`src/rtl/dc_sequencer.sv`:
```
// Control sequencer for the PID datapath: error terms, coefficient fetch,
// three Booth multiplies and product accumulation into duty.
module dc_sequencer #(
  parameter int EEP_LAT    = 2,
  parameter int MULT_ITERS = 14
) (
  input  logic       clk,
  input  logic       rst_n,
  input  logic       go,
  input  logic       wrt_xset,
  input  logic [1:0] c_prod,
  output logic [2:0] c_asel,
  output logic [2:0] c_bsel,
  output logic       c_err,
  output logic       c_duty,
  output logic       c_sumerr,
  output logic       c_diferr,
  output logic       c_xset,
  output logic       c_preverr,
  output logic       c_pid,
  output logic       c_init_prod,
  output logic       c_subtract,
  output logic       c_multsat,
  output logic       c_clr_duty,
  output logic       c_eep_reg,
  output logic       eep_rd,
  output logic [1:0] eep_addr,
  output logic       busy,
  output logic       done
);

  localparam int CNT_MAX = (MULT_ITERS > EEP_LAT) ? MULT_ITERS : EEP_LAT;
  localparam int CNT_W   = $clog2(CNT_MAX + 1);
  localparam logic [CNT_W-1:0] MULT_LAST = CNT_W'(MULT_ITERS - 1);
  localparam logic [CNT_W-1:0] WAIT_LAST = CNT_W'((EEP_LAT > 1) ? EEP_LAT - 2 : 0);

  typedef enum logic [3:0] {
    S_IDLE, S_XSET, S_ERR, S_SUM, S_DIF, S_PREV,
    S_RD, S_WAIT, S_LOAD, S_INIT, S_MULT, S_ACC, S_DONE
  } state_t;

  state_t           state, state_nxt;
  logic [CNT_W-1:0] cnt, cnt_nxt;
  logic [1:0]       term, term_nxt;

  always_ff @(posedge clk or negedge rst_n) begin
    if (!rst_n) begin
      state <= S_IDLE;
      cnt   <= '0;
      term  <= '0;
    end else begin
      state <= state_nxt;
      cnt   <= cnt_nxt;
      term  <= term_nxt;
    end
  end

  always_comb begin
    state_nxt = state;
    cnt_nxt   = cnt;
    term_nxt  = term;
    case (state)
      S_IDLE: begin
        // go wins over a simultaneous wrt_xset, which is simply dropped
        if (go)            state_nxt = S_ERR;
        else if (wrt_xset) state_nxt = S_XSET;
      end
      S_XSET: state_nxt = S_IDLE;
      S_ERR:  state_nxt = S_SUM;
      S_SUM:  state_nxt = S_DIF;
      S_DIF:  state_nxt = S_PREV;
      S_PREV: begin
        term_nxt  = 2'd0;
        state_nxt = S_RD;
      end
      S_RD: begin
        cnt_nxt   = '0;
        state_nxt = (EEP_LAT == 1) ? S_LOAD : S_WAIT;
      end
      S_WAIT: begin
        cnt_nxt = cnt + CNT_W'(1);
        if (cnt == WAIT_LAST) state_nxt = S_LOAD;
      end
      S_LOAD: state_nxt = S_INIT;
      S_INIT: begin
        cnt_nxt   = '0;
        state_nxt = S_MULT;
      end
      S_MULT: begin
        cnt_nxt = cnt + CNT_W'(1);
        if (cnt == MULT_LAST) state_nxt = S_ACC;
      end
      S_ACC: begin
        if (term == 2'd2) begin
          state_nxt = S_DONE;
        end else begin
          term_nxt  = term + 2'd1;
          state_nxt = S_RD;
        end
      end
      S_DONE:  state_nxt = S_IDLE;
      default: state_nxt = S_IDLE;
    endcase
  end

  always_comb begin
    c_asel      = 3'd7;
    c_bsel      = 3'd3;
    c_err       = 1'b0;
    c_duty      = 1'b0;
    c_sumerr    = 1'b0;
    c_diferr    = 1'b0;
    c_xset      = 1'b0;
    c_preverr   = 1'b0;
    c_pid       = 1'b0;
    c_init_prod = 1'b0;
    c_subtract  = 1'b0;
    c_multsat   = 1'b0;
    c_clr_duty  = 1'b0;
    c_eep_reg   = 1'b0;
    eep_rd      = 1'b0;
    eep_addr    = 2'd0;
    busy        = (state != S_IDLE);
    done        = 1'b0;
    case (state)
      S_XSET: begin
        c_asel = 3'd0;
        c_xset = 1'b1;
      end
      S_ERR: begin
        c_asel     = 3'd1;
        c_bsel     = 3'd0;
        c_subtract = 1'b1;
        c_err      = 1'b1;
        c_clr_duty = 1'b1;
      end
      S_SUM: begin
        c_asel   = 3'd2;
        c_bsel   = 3'd1;
        c_sumerr = 1'b1;
      end
      S_DIF: begin
        c_asel     = 3'd2;
        c_bsel     = 3'd2;
        c_subtract = 1'b1;
        c_diferr   = 1'b1;
      end
      S_PREV: begin
        c_asel    = 3'd2;
        c_preverr = 1'b1;
      end
      S_RD: begin
        eep_rd   = 1'b1;
        eep_addr = term;
      end
      S_WAIT: eep_addr = term;
      S_LOAD: begin
        eep_addr  = term;
        c_eep_reg = 1'b1;
        c_pid     = 1'b1;
      end
      S_INIT: begin
        // multiplicand is err, sumerr or diferr for P, I, D respectively
        case (term)
          2'd0:    c_asel = 3'd2;
          2'd1:    c_asel = 3'd5;
          default: c_asel = 3'd6;
        endcase
        c_init_prod = 1'b1;
      end
      S_MULT: begin
        c_asel = 3'd3;
        case (c_prod)
          2'b01: c_bsel = 3'd4;
          2'b10: begin
            c_bsel     = 3'd4;
            c_subtract = 1'b1;
          end
          default: c_bsel = 3'd3;
        endcase
      end
      S_ACC: begin
        c_asel    = 3'd4;
        c_bsel    = 3'd6;
        c_multsat = 1'b1;
        c_duty    = 1'b1;
      end
      S_DONE: done = 1'b1;
      default: ;
    endcase
  end

endmodule

```
`config.mk`:
```
export PLATFORM = asap7
export DESIGN_NAME = dc_sequencer
export DESIGN_NICKNAME = d
export VERILOG_FILES = /design/src/rtl/dc_sequencer.sv
export SDC_FILE = /design/constraint.sdc
export NUM_CORES = 1
export LEC_CHECK = 0
export BUFFER_PORTS_ARGS = -buffer_cell BUFx2_ASAP7_75t_R
export CAP_MARGIN = 0
export CORE_MARGIN = 1
export CORE_UTILIZATION = 57
export CORNER = TC
export DETAILED_ROUTE_END_ITERATION = 10
export GPL_TIMING_DRIVEN = 0
export HOLD_SLACK_MARGIN = 10.0
export PLACE_DENSITY_LB_ADDON = 0.05
export SETUP_SLACK_MARGIN = 5.0
export SKIP_LAST_GASP = 1
export SLEW_MARGIN = 20
export SYNTH_ARGS = -nofsm -noshare
export SYNTH_HDL_FRONTEND = slang
export SYNTH_SLANG_ARGS = --single-unit
```
`constraint.sdc`:
```
# times in ps, capacitances in fF
create_clock -name clk -period 543 [get_ports clk]
set_input_delay 162.9 -clock clk [delete_from_list [all_inputs] [get_ports clk]]
set_output_delay 162.9 -clock clk [all_outputs]
set_load 1 [all_outputs]
```
==> results of run 1 <==
==> worst max-delay path by stage <==
stage                    from  slack, ps  cells past startpoint          to
finish              c_prod[0]        112                      5   c_bsel[0]
global route        c_prod[0]        108                      6  c_subtract
CTS                 c_prod[0]        111                      6  c_subtract
detailed placement  c_prod[0]        111                      6  c_subtract
floorplan           c_prod[0]        151                      3   c_bsel[0]
global placement    c_prod[0]        112                      5   c_bsel[0]
==> registers in the layout, indices dropped and copies added, names as in the netlist <==
| register | count |
|---|---|
| cnt | 4 |
| state | 4 |
| term | 2 |
==> synth_stat cells (2+ instances only) <==
master,number,area share
AOI21x1,3,0.024
DFFASRHQNx1,10,0.26
OR3x1,3,0.018
OAI21x1,2,0.016
AO21x2,2,0.014
BUFx3,4,0.024
NOR2x1,7,0.043
AO32x1,6,0.049
AND2x2,7,0.043
OAI22x1,2,0.020
BUFx2,7,0.036
OA21x2,3,0.021
INVx1,8,0.024
INVx2,3,0.012
AND3x1,8,0.049
NAND2x1,6,0.037
OA211x2,2,0.016
BUFx6f,2,0.020
OR4x1,2,0.014
AND4x1,6,0.043
AO21x1,8,0.049
OR2x2,2,0.012
==> stage by stage <==
stage | cells | instance area, sq um
floorplan | 127 | 14.8
global route | 194 | 18.1
global placement | 191 | 17.8
finish | 194 | 18.1
detailed placement | 191 | 17.8
CTS | 194 | 18.1
==> cell type report <==
type | count | share of cell area
multi-input combinational | 81 | 0.479
sequential | 10 | 0.210
timing repair buffer | 28 | 0.113
buffer | 14 | 0.0702
tap | 36 | 0.0581
inverter | 12 | 0.0339
tie | 10 | 0.0242
clock buffer | 3 | 0.0121
==> cell usage in the layout (no fill, tap or decap) <==
master | Yosys | routed
AOI221x1 | 1 | 1
BUFx4f | 1 | 1
INVx4 | 1 | 1
OR4x2 | 1 | 1
AND2x4 | 1 | 1
OAI22x1 | 2 | 2
AOI21x1 | 3 | 3
OR4x1 | 2 | 2
XNOR2x1 | 1 | 1
AO31x2 | 1 | 1
NOR2x1 | 7 | 7
INVx1 | 8 | 8
AO22x1 | 1 | 1
OA31x2 | 1 | 1
OR3x1 | 3 | 3
NAND2x1 | 6 | 6
XOR2x2 | 1 | 1
AND4x2 | 1 | 1
OR2x2 | 2 | 2
BUFx2 | 7 | 38
TIEHIx1 | 1 | 10
AO221x1 | 1 | 1
OAI21x1 | 2 | 2
AOI211x1 | 1 | 1
BUFx6f | 2 | 2
AND3x1 | 8 | 8
AO32x1 | 6 | 6
AND3x2 | 1 | 1
AO21x2 | 2 | 2
AO21x1 | 8 | 8
OA211x2 | 2 | 2
OA21x2 | 3 | 3
AND4x1 | 6 | 6
DFFASRHQNx1 | 10 | 10
BUFx3 | 4 | 4
INVx2 | 3 | 3
AND2x2 | 7 | 7
==> critical path: stages <==
cell    delay, ps
BUFx2          17
XOR2x2         34
AO21x2         22
NOR2x1         11
BUFx2          20
==> routing by layer <==
layer  share of wire  up-vias
M3              0.49       80
M4              0.12       18
M2              0.36      674
M5             0.034        0
M1                 -      485
M6                 0        0
M7                 0        -
==> power by group through the flow <==
stage,clock network (W),logic [W],registers (W)
2_1_floorplan,0,0.000131,0.0000374
5_1_grt,0.0000130,0.000174,0.0000383
3_3_place_gp,0,0.000165,0.0000380
3_5_place_dp,0,0.000166,0.0000382
4_1_cts,0.0000123,0.000167,0.0000377
6_report,0.0000120,0.000167,0.0000377
==> logic make-up after synthesis <==
logic type | share of synthesized area
AOI/OAI and AO/OA | 0.287
xor gates and xnor gates | 0.0234
buffers and inverters | 0.131
DFF | 0.264
other | 0.00305
and+or+nand+nor | 0.291
==> impl_metrics.json, run 1 <==
{
  "hold_violations": 0,
  "regArea_sq_um": 3.79,
  "worst_slew_pin_slew_ps": 52.1,
  "antenna_cells": 0,
  "reg2regPathDepth": 6,
  "track_usage": 0.0751,
  "grt_max_degree": 11,
  "cts_sinks": 10,
  "min_to": "term[0]$_DFFE_PN0P_",
  "path_class": "primary input to output port",
  "multi_input_area_sq_um": 8.65,
  "gr-usage-m2": 0.165,
  "cts_resized": 0,
  "final_nets": 166,
  "drive_above_1_share": 0.456,
  "skew_ps": 2.68,
  "report.power.total_w": 0.000217,
  "use_m3": 0.149,
  "postSynthCellCount": 118,
  "vias": 1257,
  "p_clk_frac": 0.055,
  "m2Wirelength_microns": 106,
  "pwr-share-comb": 0.771,
  "reg2reg_from": "state[2]$_DFFE_PN0P_",
  "globalRoutem4Util": 0.0345,
  "setup_tns_ps": 0,
  "die-area_sq_um": 49.3,
  "core_area_sq_um": 24.1,
  "dpl_worst_slack_ps": 111,
  "syn_avg_cell_area_sq_um": 0.122,
  "yosysWarnings": 1,
  "fin_crit_sh": 0.794,
  "swShare": 0.459,
  "cts_tree": "done",
  "dr_wl_m3_microns": 144,
  "p_sw_w": 0.0000994,
  "num_rows": 18,
  "startpoint_type": "primary input",
  "final-max-slew-violation-count": 0,
  "crit_path_max_fanout": 2,
  "ir_drop_uv": 5050,
  "numCtsBuffers": 3,
  "final.min_clock_period_ps": 431,
  "start_util": 0.595,
  "ios": 29,
  "fin_util": 0.748,
  "synth-async-reset-ratio": 1.00,
  "max_freq_ghz": 2.32,
  "dr.pass1.iters": 2,
  "clockBufferDepth": 2,
  "endpoint_kind": "output port",
  "fin_ws_ps": 112,
  "synth_ff_type": "DFFASRHQNx1",
  "ant_nets": 0,
  "synth_seq_cells": 10,
  "hold_buffers": 0,
  "pwr-share-seq": 0.174,
  "drc": 0,
  "internal-power_w": 0.000117,
  "fp.dieH_microns": 7.02,
  "wl_per_cell_microns": 1.53,
  "outcome": "finished clean",
  "m4_length_microns": 35,
  "ys_seq_area_frac": 0.264,
  "arrival_ps": 268,
  "drt-total-wl_microns": 296,
  "path_clk_slew_ps": 17,
  "post-cts-setup-buffers": 0,
  "fill_cells": 157,
  "finalSetupViolCount": 0,
  "die_w_microns": 7.02,
  "ys_types": 37,
  "clock_latency_ps": 38,
  "power_density_nw_per_um2": 12000,
  "rsz0062_at_grt": "no",
  "worstHoldPathType": "flip-flop to flip-flop",
  "cts_root_buf": "BUFx2",
  "cap_violations": 0,
  "busiest_layer": "M2",
  "critical_path_required_ps": 380,
  "h-tree-depth": 1,
  "areaGrowthSynthToFinish_pct": 25.8,
  "vias_per_cell": 6.48,
  "reg2reg_slack_ps": 297,
  "slew_headroom": 0.837,
  "hold_depth": 1,
  "worstHoldStart": "term[0]$_DFFE_PN0P_",
  "grt_pass1_vias": 1191,
  "synth_area_sq_um": 14.4,
  "drt-initial-drc-count": 42,
  "p_leak_nw": 14.8,
  "grt-ovfl-total": 0,
  "routabilityCongestion": 0.499,
  "holdWs_ps": 69.9,
  "grt_pass1_wl_microns": 500,
  "r2r_end": "cnt[2]$_DFFE_PN0P_",
  "dp_hpwl_microns": 243,
  "numPortBuffers": 28
}
Power figures use the tool's default switching activity.
==> run 2: changes to the inputs <==
--- a/config.mk
+++ b/config.mk
@@ -8,7 +8,7 @@
 export BUFFER_PORTS_ARGS = -buffer_cell BUFx2_ASAP7_75t_R
 export CAP_MARGIN = 0
 export CORE_MARGIN = 1
-export CORE_UTILIZATION = 57
+export CORE_UTILIZATION = 48
 export CORNER = TC
 export DETAILED_ROUTE_END_ITERATION = 10
 export GPL_TIMING_DRIVEN = 0
==> constraint.sdc (replaced) <==
# times in ps, capacitances in fF
create_clock -name clk -period 395 [get_ports clk]
set_input_delay 118.5 -clock clk [delete_from_list [all_inputs] [get_ports clk]]
set_output_delay 118.5 -clock clk [all_outputs]
set_load 1 [all_outputs]
==> run 2 against run 1 <==
Net effect: clock skew fell by 0.099 ps; setup slack got worse by 94 ps; count of clock-buffer cells in the layout rose by 1; critical path depth rose by 1; via count rose by 2.5%; total power rose by 42%; register-to-register slack got worse by 150 ps; largest cell class unchanged.
==> impl_metrics.json, run 2 (synthesized netlist as in run 1, its figures left out) <==
{
  "outcome": "finished clean",
  "worstHoldPathType": "flip-flop to flip-flop",
  "holdWs_ps": 69.2,
  "final.min_clock_period_ps": 377,
  "crit_slowest_cell": "DFFASRHQNx1",
  "internal-power_w": 0.000169,
  "crit_chain": "BUFx6f, OR4x2, INVx4, AO21x2, NOR2x1, BUFx2",
  "power_density_nw_per_um2": 16900,
  "startpoint_type": "flip-flop",
  "routabilityCongestion": 0.476,
  "post-cts-setup-buffers": 0,
  "reg2reg_from": "state[2]$_DFFE_PN0P_",
  "core_area_sq_um": 27.7,
  "h-tree-depth": 1,
  "worst_slew_pin_slew_ps": 52.6,
  "track_usage": 0.0713,
  "drive_above_1_share": 0.459,
  "grt_max_degree": 11,
  "cts_root_buf": "BUFx2",
  "path_clk_slew_ps": 20,
  "antenna_cells": 0,
  "fin_crit_sh": 0.954,
  "grt-ovfl-total": 0,
  "finalSetupViolCount": 0,
  "numPortBuffers": 28,
  "reg_top3": "cnt x4, state x4, term x2",
  "swShare": 0.451,
  "regArea_sq_um": 3.79,
  "fill_cells": 171,
  "drt-initial-drc-count": 57,
  "cts_resized": 0,
  "vias": 1289,
  "rsz0062_at_grt": "no",
  "final_common_cell": "BUFx2",
  "max_freq_ghz": 2.65,
  "clockBufferDepth": 2,
  "hold_buffers": 0,
  "numCtsBuffers": 3,
  "endpoint_kind": "output port",
  "final-max-slew-violation-count": 0,
  "fp.dieH_microns": 7.47,
  "vias_per_cell": 6.54,
  "ant_nets": 0,
  "clock_latency_ps": 40,
  "pwr-share-comb": 0.746,
  "reg2regPathDepth": 6,
  "drc": 0,
  "cap_violations": 0,
  "setup_tns_ps": 0,
  "start_util": 0.518,
  "hold_violations": 0,
  "cts_sinks": 10,
  "critical_path.startpoint": "state[3]$_DFFE_PN0P_",
  "critPathMaxStageDelay_ps": 69,
  "slew_headroom": 0.836,
  "pwr-share-seq": 0.169,
  "dp_hpwl_microns": 248,
  "cts_tree": "done",
  "skew_ps": 2.58,
  "ir_drop_uv": 7090,
  "critical_path_required_ps": 277,
  "p_sw_w": 0.000139,
  "path_class": "flip-flop to output port",
  "multi_input_area_sq_um": 8.65,
  "worstHoldStart": "term[0]$_DFFE_PN0P_",
  "wl_per_cell_microns": 1.60,
  "grt_pass1_vias": 1162,
  "hold_depth": 1,
  "drt-total-wl_microns": 315,
  "num_rows": 19,
  "crit_path_max_fanout": 10,
  "final_nets": 166,
  "p_leak_nw": 15.0,
  "arrival_ps": 258,
  "grt_pass1_wl_microns": 536,
  "dr.pass1.iters": 2,
  "p_clk_frac": 0.086,
  "ios": 29,
  "areaGrowthSynthToFinish_pct": 27.4,
  "final_cell_mix": "BUFx2 (38), DFFASRHQNx1 (10), TIEHIx1 (10)",
  "die-area_sq_um": 55.8,
  "die_w_microns": 7.47
}
[run 2: cell types whose count changed in the layout (fill, tap and decap cells not counted), sizes merged]
| cell | before | now |
|---|---|---|
| BUF | 45 | 46 |
[run 2: metrics by stage]
stage | area [sq um] | setup slack [ps] | total power [W] | util | std cells
after detailed placement | 17.9 | 53.0 | 0.000282 | 0.646 | 193
final | 18.3 | 18.2 | 0.000309 | 0.661 | 197
after global placement | 17.9 | 53.9 | 0.000280 | 0.646 | 193
after floorplan | 14.8 | 88.5 | 0.000231 | - | 127
after CTS | 18.3 | 16.4 | 0.000309 | 0.661 | 197
after global routing | 18.3 | 9.67 | 0.000321 | 0.661 | 197
[run 2: layer usage]
layer	global-route usage	wire length, microns	vias to the layer above
M7	0	0	-
M6	0	0	0
M5	0.0259	14	0
M4	0.0254	35	22
M3	0.127	147	101
M2	0.172	118	680
M1	-	-	486
[run 2: final cells by class]
type,instances,share of cell area
plain buffers,14,0.0693
flip-flops and latches,10,0.207
repair buffers,28,0.112
multi-input cells,81,0.473
well taps,38,0.0606
tie cells,10,0.0239
clock buffers,4,0.0215
inverters,12,0.0335
[run 2: worst paths after layout]
path                                             end  slack, ps
worst max-delay path                       c_bsel[0]         18
worst min-delay path             term[0]$_DFFE_PN0P_         69
worst max register to register    cnt[2]$_DFFE_PN0P_        151
worst min register to register   term[0]$_DFFE_PN0P_         69
max in group asynchronous        term[0]$_DFFE_PN0P_        304
min in group asynchronous       state[3]$_DFFE_PN0P_         73
[run 2: worst max-delay path, delay by kind of cell (launching register included)]
kind | cells | cell delay (ps)
AOI/OAI and AO/OA | 1 | 19
buffers and inverters | 3 | 62
DFF | 1 | 69
and+or+nand+nor | 2 | 66
[run 2: power groups by stage]
stage	logic, W	registers (W)	clock network [W]
final	0.000230	0.0000521	0.0000264
after global routing	0.000241	0.0000528	0.0000278
after CTS	0.000230	0.0000521	0.0000272
after detailed placement	0.000229	0.0000527	0
after global placement	0.000228	0.0000521	0
after floorplan	0.000180	0.0000515	0
==> run 3: changes to the inputs <==
--- a/config.mk
+++ b/config.mk
@@ -8,7 +8,7 @@
 export BUFFER_PORTS_ARGS = -buffer_cell BUFx2_ASAP7_75t_R
 export CAP_MARGIN = 0
 export CORE_MARGIN = 1
-export CORE_UTILIZATION = 48
+export CORE_UTILIZATION = 53
 export CORNER = TC
 export DETAILED_ROUTE_END_ITERATION = 10
 export GPL_TIMING_DRIVEN = 0
==> constraint.sdc (replaced) <==
# times in ps, capacitances in fF
create_clock -name clk -period 370 [get_ports clk]
set_input_delay 111 -clock clk [delete_from_list [all_inputs] [get_ports clk]]
set_output_delay 111 -clock clk [all_outputs]
set_load 1 [all_outputs]
==> run 3 against run 2 <==
Net effect: first-iteration DRC count shrank 18%; die area shrank 6.9%; total power grew 6.2%; worst hold slack gained 0.29 ps; count of clock-buffer cells in the layout shrank 1; critical path depth is the same; sequential power grew 5.2%; non-clock buffer count grew 5; core utilization grew 8.4 points; global-route usage grew 0.51 points; register-to-register slack lost 19 ps; flip-flop and latch count is the same; critical endpoint is now c_subtract; largest cell class unchanged; largest power group unchanged.
==> impl_metrics.json, run 3 (synthesized netlist as in run 1, its figures left out) <==
{
  "outcome": "finished clean",
  "track_usage": 0.0764,
  "worstHoldPathType": "primary input to asynchronous set/reset pin",
  "numPortBuffers": 28,
  "final-max-slew-violation-count": 0,
  "antenna_cells": 0,
  "reg_top3": "cnt x4, state x4, term x2",
  "worst_slew_pin_slew_ps": 53.8,
  "grt_pass1_wl_microns": 509,
  "dpl_cell_area_sq_um": 17.8,
  "pwr-share-comb": 0.779,
  "dr.pass1.iters": 2,
  "cts_sinks": 10,
  "cts_tree": "done",
  "fin_crit_sh": 0.967,
  "final_nets": 171,
  "dpl_worst_slack_ps": 42.0,
  "start_util": 0.576,
  "cts_root_buf": "BUFx2",
  "ir_drop_uv": 8480,
  "fin_area_sq_um": 18.6,
  "drt-total-wl_microns": 311,
  "p_sw_w": 0.000148,
  "arrival_ps": 247,
  "grt-ovfl-total": 0,
  "path_class": "flip-flop to output port",
  "hold_violations": 0,
  "core_area_sq_um": 24.9,
  "rsz0062_at_grt": "no",
  "internal-power_w": 0.000179,
  "hold_buffers": 0,
  "dr_wl_m3_microns": 155,
  "fp.dieH_microns": 7.21,
  "crit_chain": "BUFx6f, BUFx3, AO21x1, AO22x1, AND2x2, BUFx2",
  "p_clk_frac": 0.054,
  "critical_path_required_ps": 259,
  "ant_nets": 0,
  "clock_latency_ps": 38,
  "clockBufferDepth": 2,
  "cap_violations": 0,
  "power_density_nw_per_um2": 17700,
  "path_delay_family": "buffers and inverters",
  "routabilityCongestion": 0.505,
  "setup_tns_ps": 0,
  "num_rows": 18,
  "regArea_sq_um": 3.79,
  "skew_ps": 2.74,
  "startpoint_type": "flip-flop",
  "final_common_cell": "BUFx2",
  "die-area_sq_um": 51.9,
  "crit_path_max_fanout": 10,
  "final.min_clock_period_ps": 358,
  "crit_slowest_cell": "DFFASRHQNx1",
  "drt-initial-drc-count": 47,
  "swShare": 0.453,
  "max_freq_ghz": 2.80,
  "p_leak_nw": 15.8,
  "dp_hpwl_microns": 249,
  "pwr-share-seq": 0.167,
  "finalSetupViolCount": 0,
  "final_cell_mix": "BUFx2 (38), DFFASRHQNx1 (10), TIEHIx1 (10)",
  "drive_above_1_share": 0.472,
  "grt_max_degree": 11,
  "cp.buffers_inverters": 3,
  "fin_util": 0.744,
  "ios": 29,
  "areaGrowthSynthToFinish_pct": 29.2,
  "grt_pass1_vias": 1173,
  "vias_per_cell": 6.65,
  "drc": 0,
  "slew_headroom": 0.832,
  "fill_cells": 145,
  "fin_ws_ps": 12.2,
  "path_clk_slew_ps": 17,
  "m4_length_microns": 39,
  "die_w_microns": 7.21,
  "m2Wirelength_microns": 107,
  "vias": 1323,
  "endpoint_kind": "output port",
  "h-tree-depth": 1,
  "critPathMaxStageDelay_ps": 65,
  "numCtsBuffers": 3,
  "multi_input_area_sq_um": 8.65,
  "wl_per_cell_microns": 1.56
}
==> run 3: worst paths after layout <==
check	slack, ps	cells past startpoint	to	from
min in group clk	70	1	term[0]$_DFFE_PN0P_	term[0]$_DFFE_PN0P_
min	69	1	state[2]$_DFFE_PN0P_	rst_n
max in group asynchronous	286	1	state[3]$_DFFE_PN0P_	rst_n
max reg2reg	132	6	cnt[2]$_DFFE_PN0P_	state[2]$_DFFE_PN0P_
max	12	6	c_subtract	state[3]$_DFFE_PN0P_
min reg2reg	70	1	term[0]$_DFFE_PN0P_	term[0]$_DFFE_PN0P_
==> run 3: stage by stage <==
step	total power (W)	hold slack (ps)	cells
after global placement	0.000298	69.4	191
after global routing	0.000341	67.1	199
after CTS	0.000323	68.6	196
final	0.000328	69.5	199
after floorplan	0.000247	66.0	127
after detailed placement	0.000300	70.6	191
==> run 3: layout make-up <==
class                           instances  area share
Multi-Input combinational cell         81       0.466
Sequential cell                        10       0.204
Timing Repair Buffer                   33       0.134
Buffer                                 14      0.0715
Tap cell                               36      0.0566
Inverter                               12      0.0330
Tie cell                               10      0.0236
Clock buffer                            3      0.0118
==> run 3: repair_timing <==
action                                  CTS  global route
resized for setup                         0             1
endpoints found under the setup margin    2             2
pin swaps                                 0             1
setup buffers                             2             3
==> run 3: per-layer routing <==
metal,track usage,part of all wire,vias up
M5,0.0184,0.026,0
M2,0.168,0.34,711
M1,-,-,495
M7,0,0,-
M3,0.150,0.50,97
M4,0.0377,0.13,20
M6,0,0,0
==> run 3: power by group through the flow <==
stage	sequential [W]	clock (W)	combinational, W
CTS	0.0000547	0.0000180	0.000250
finish	0.0000548	0.0000175	0.000255
global placement	0.0000558	0	0.000242
detailed placement	0.0000562	0	0.000244
floorplan	0.0000549	0	0.000192
global route	0.0000555	0.0000193	0.000266
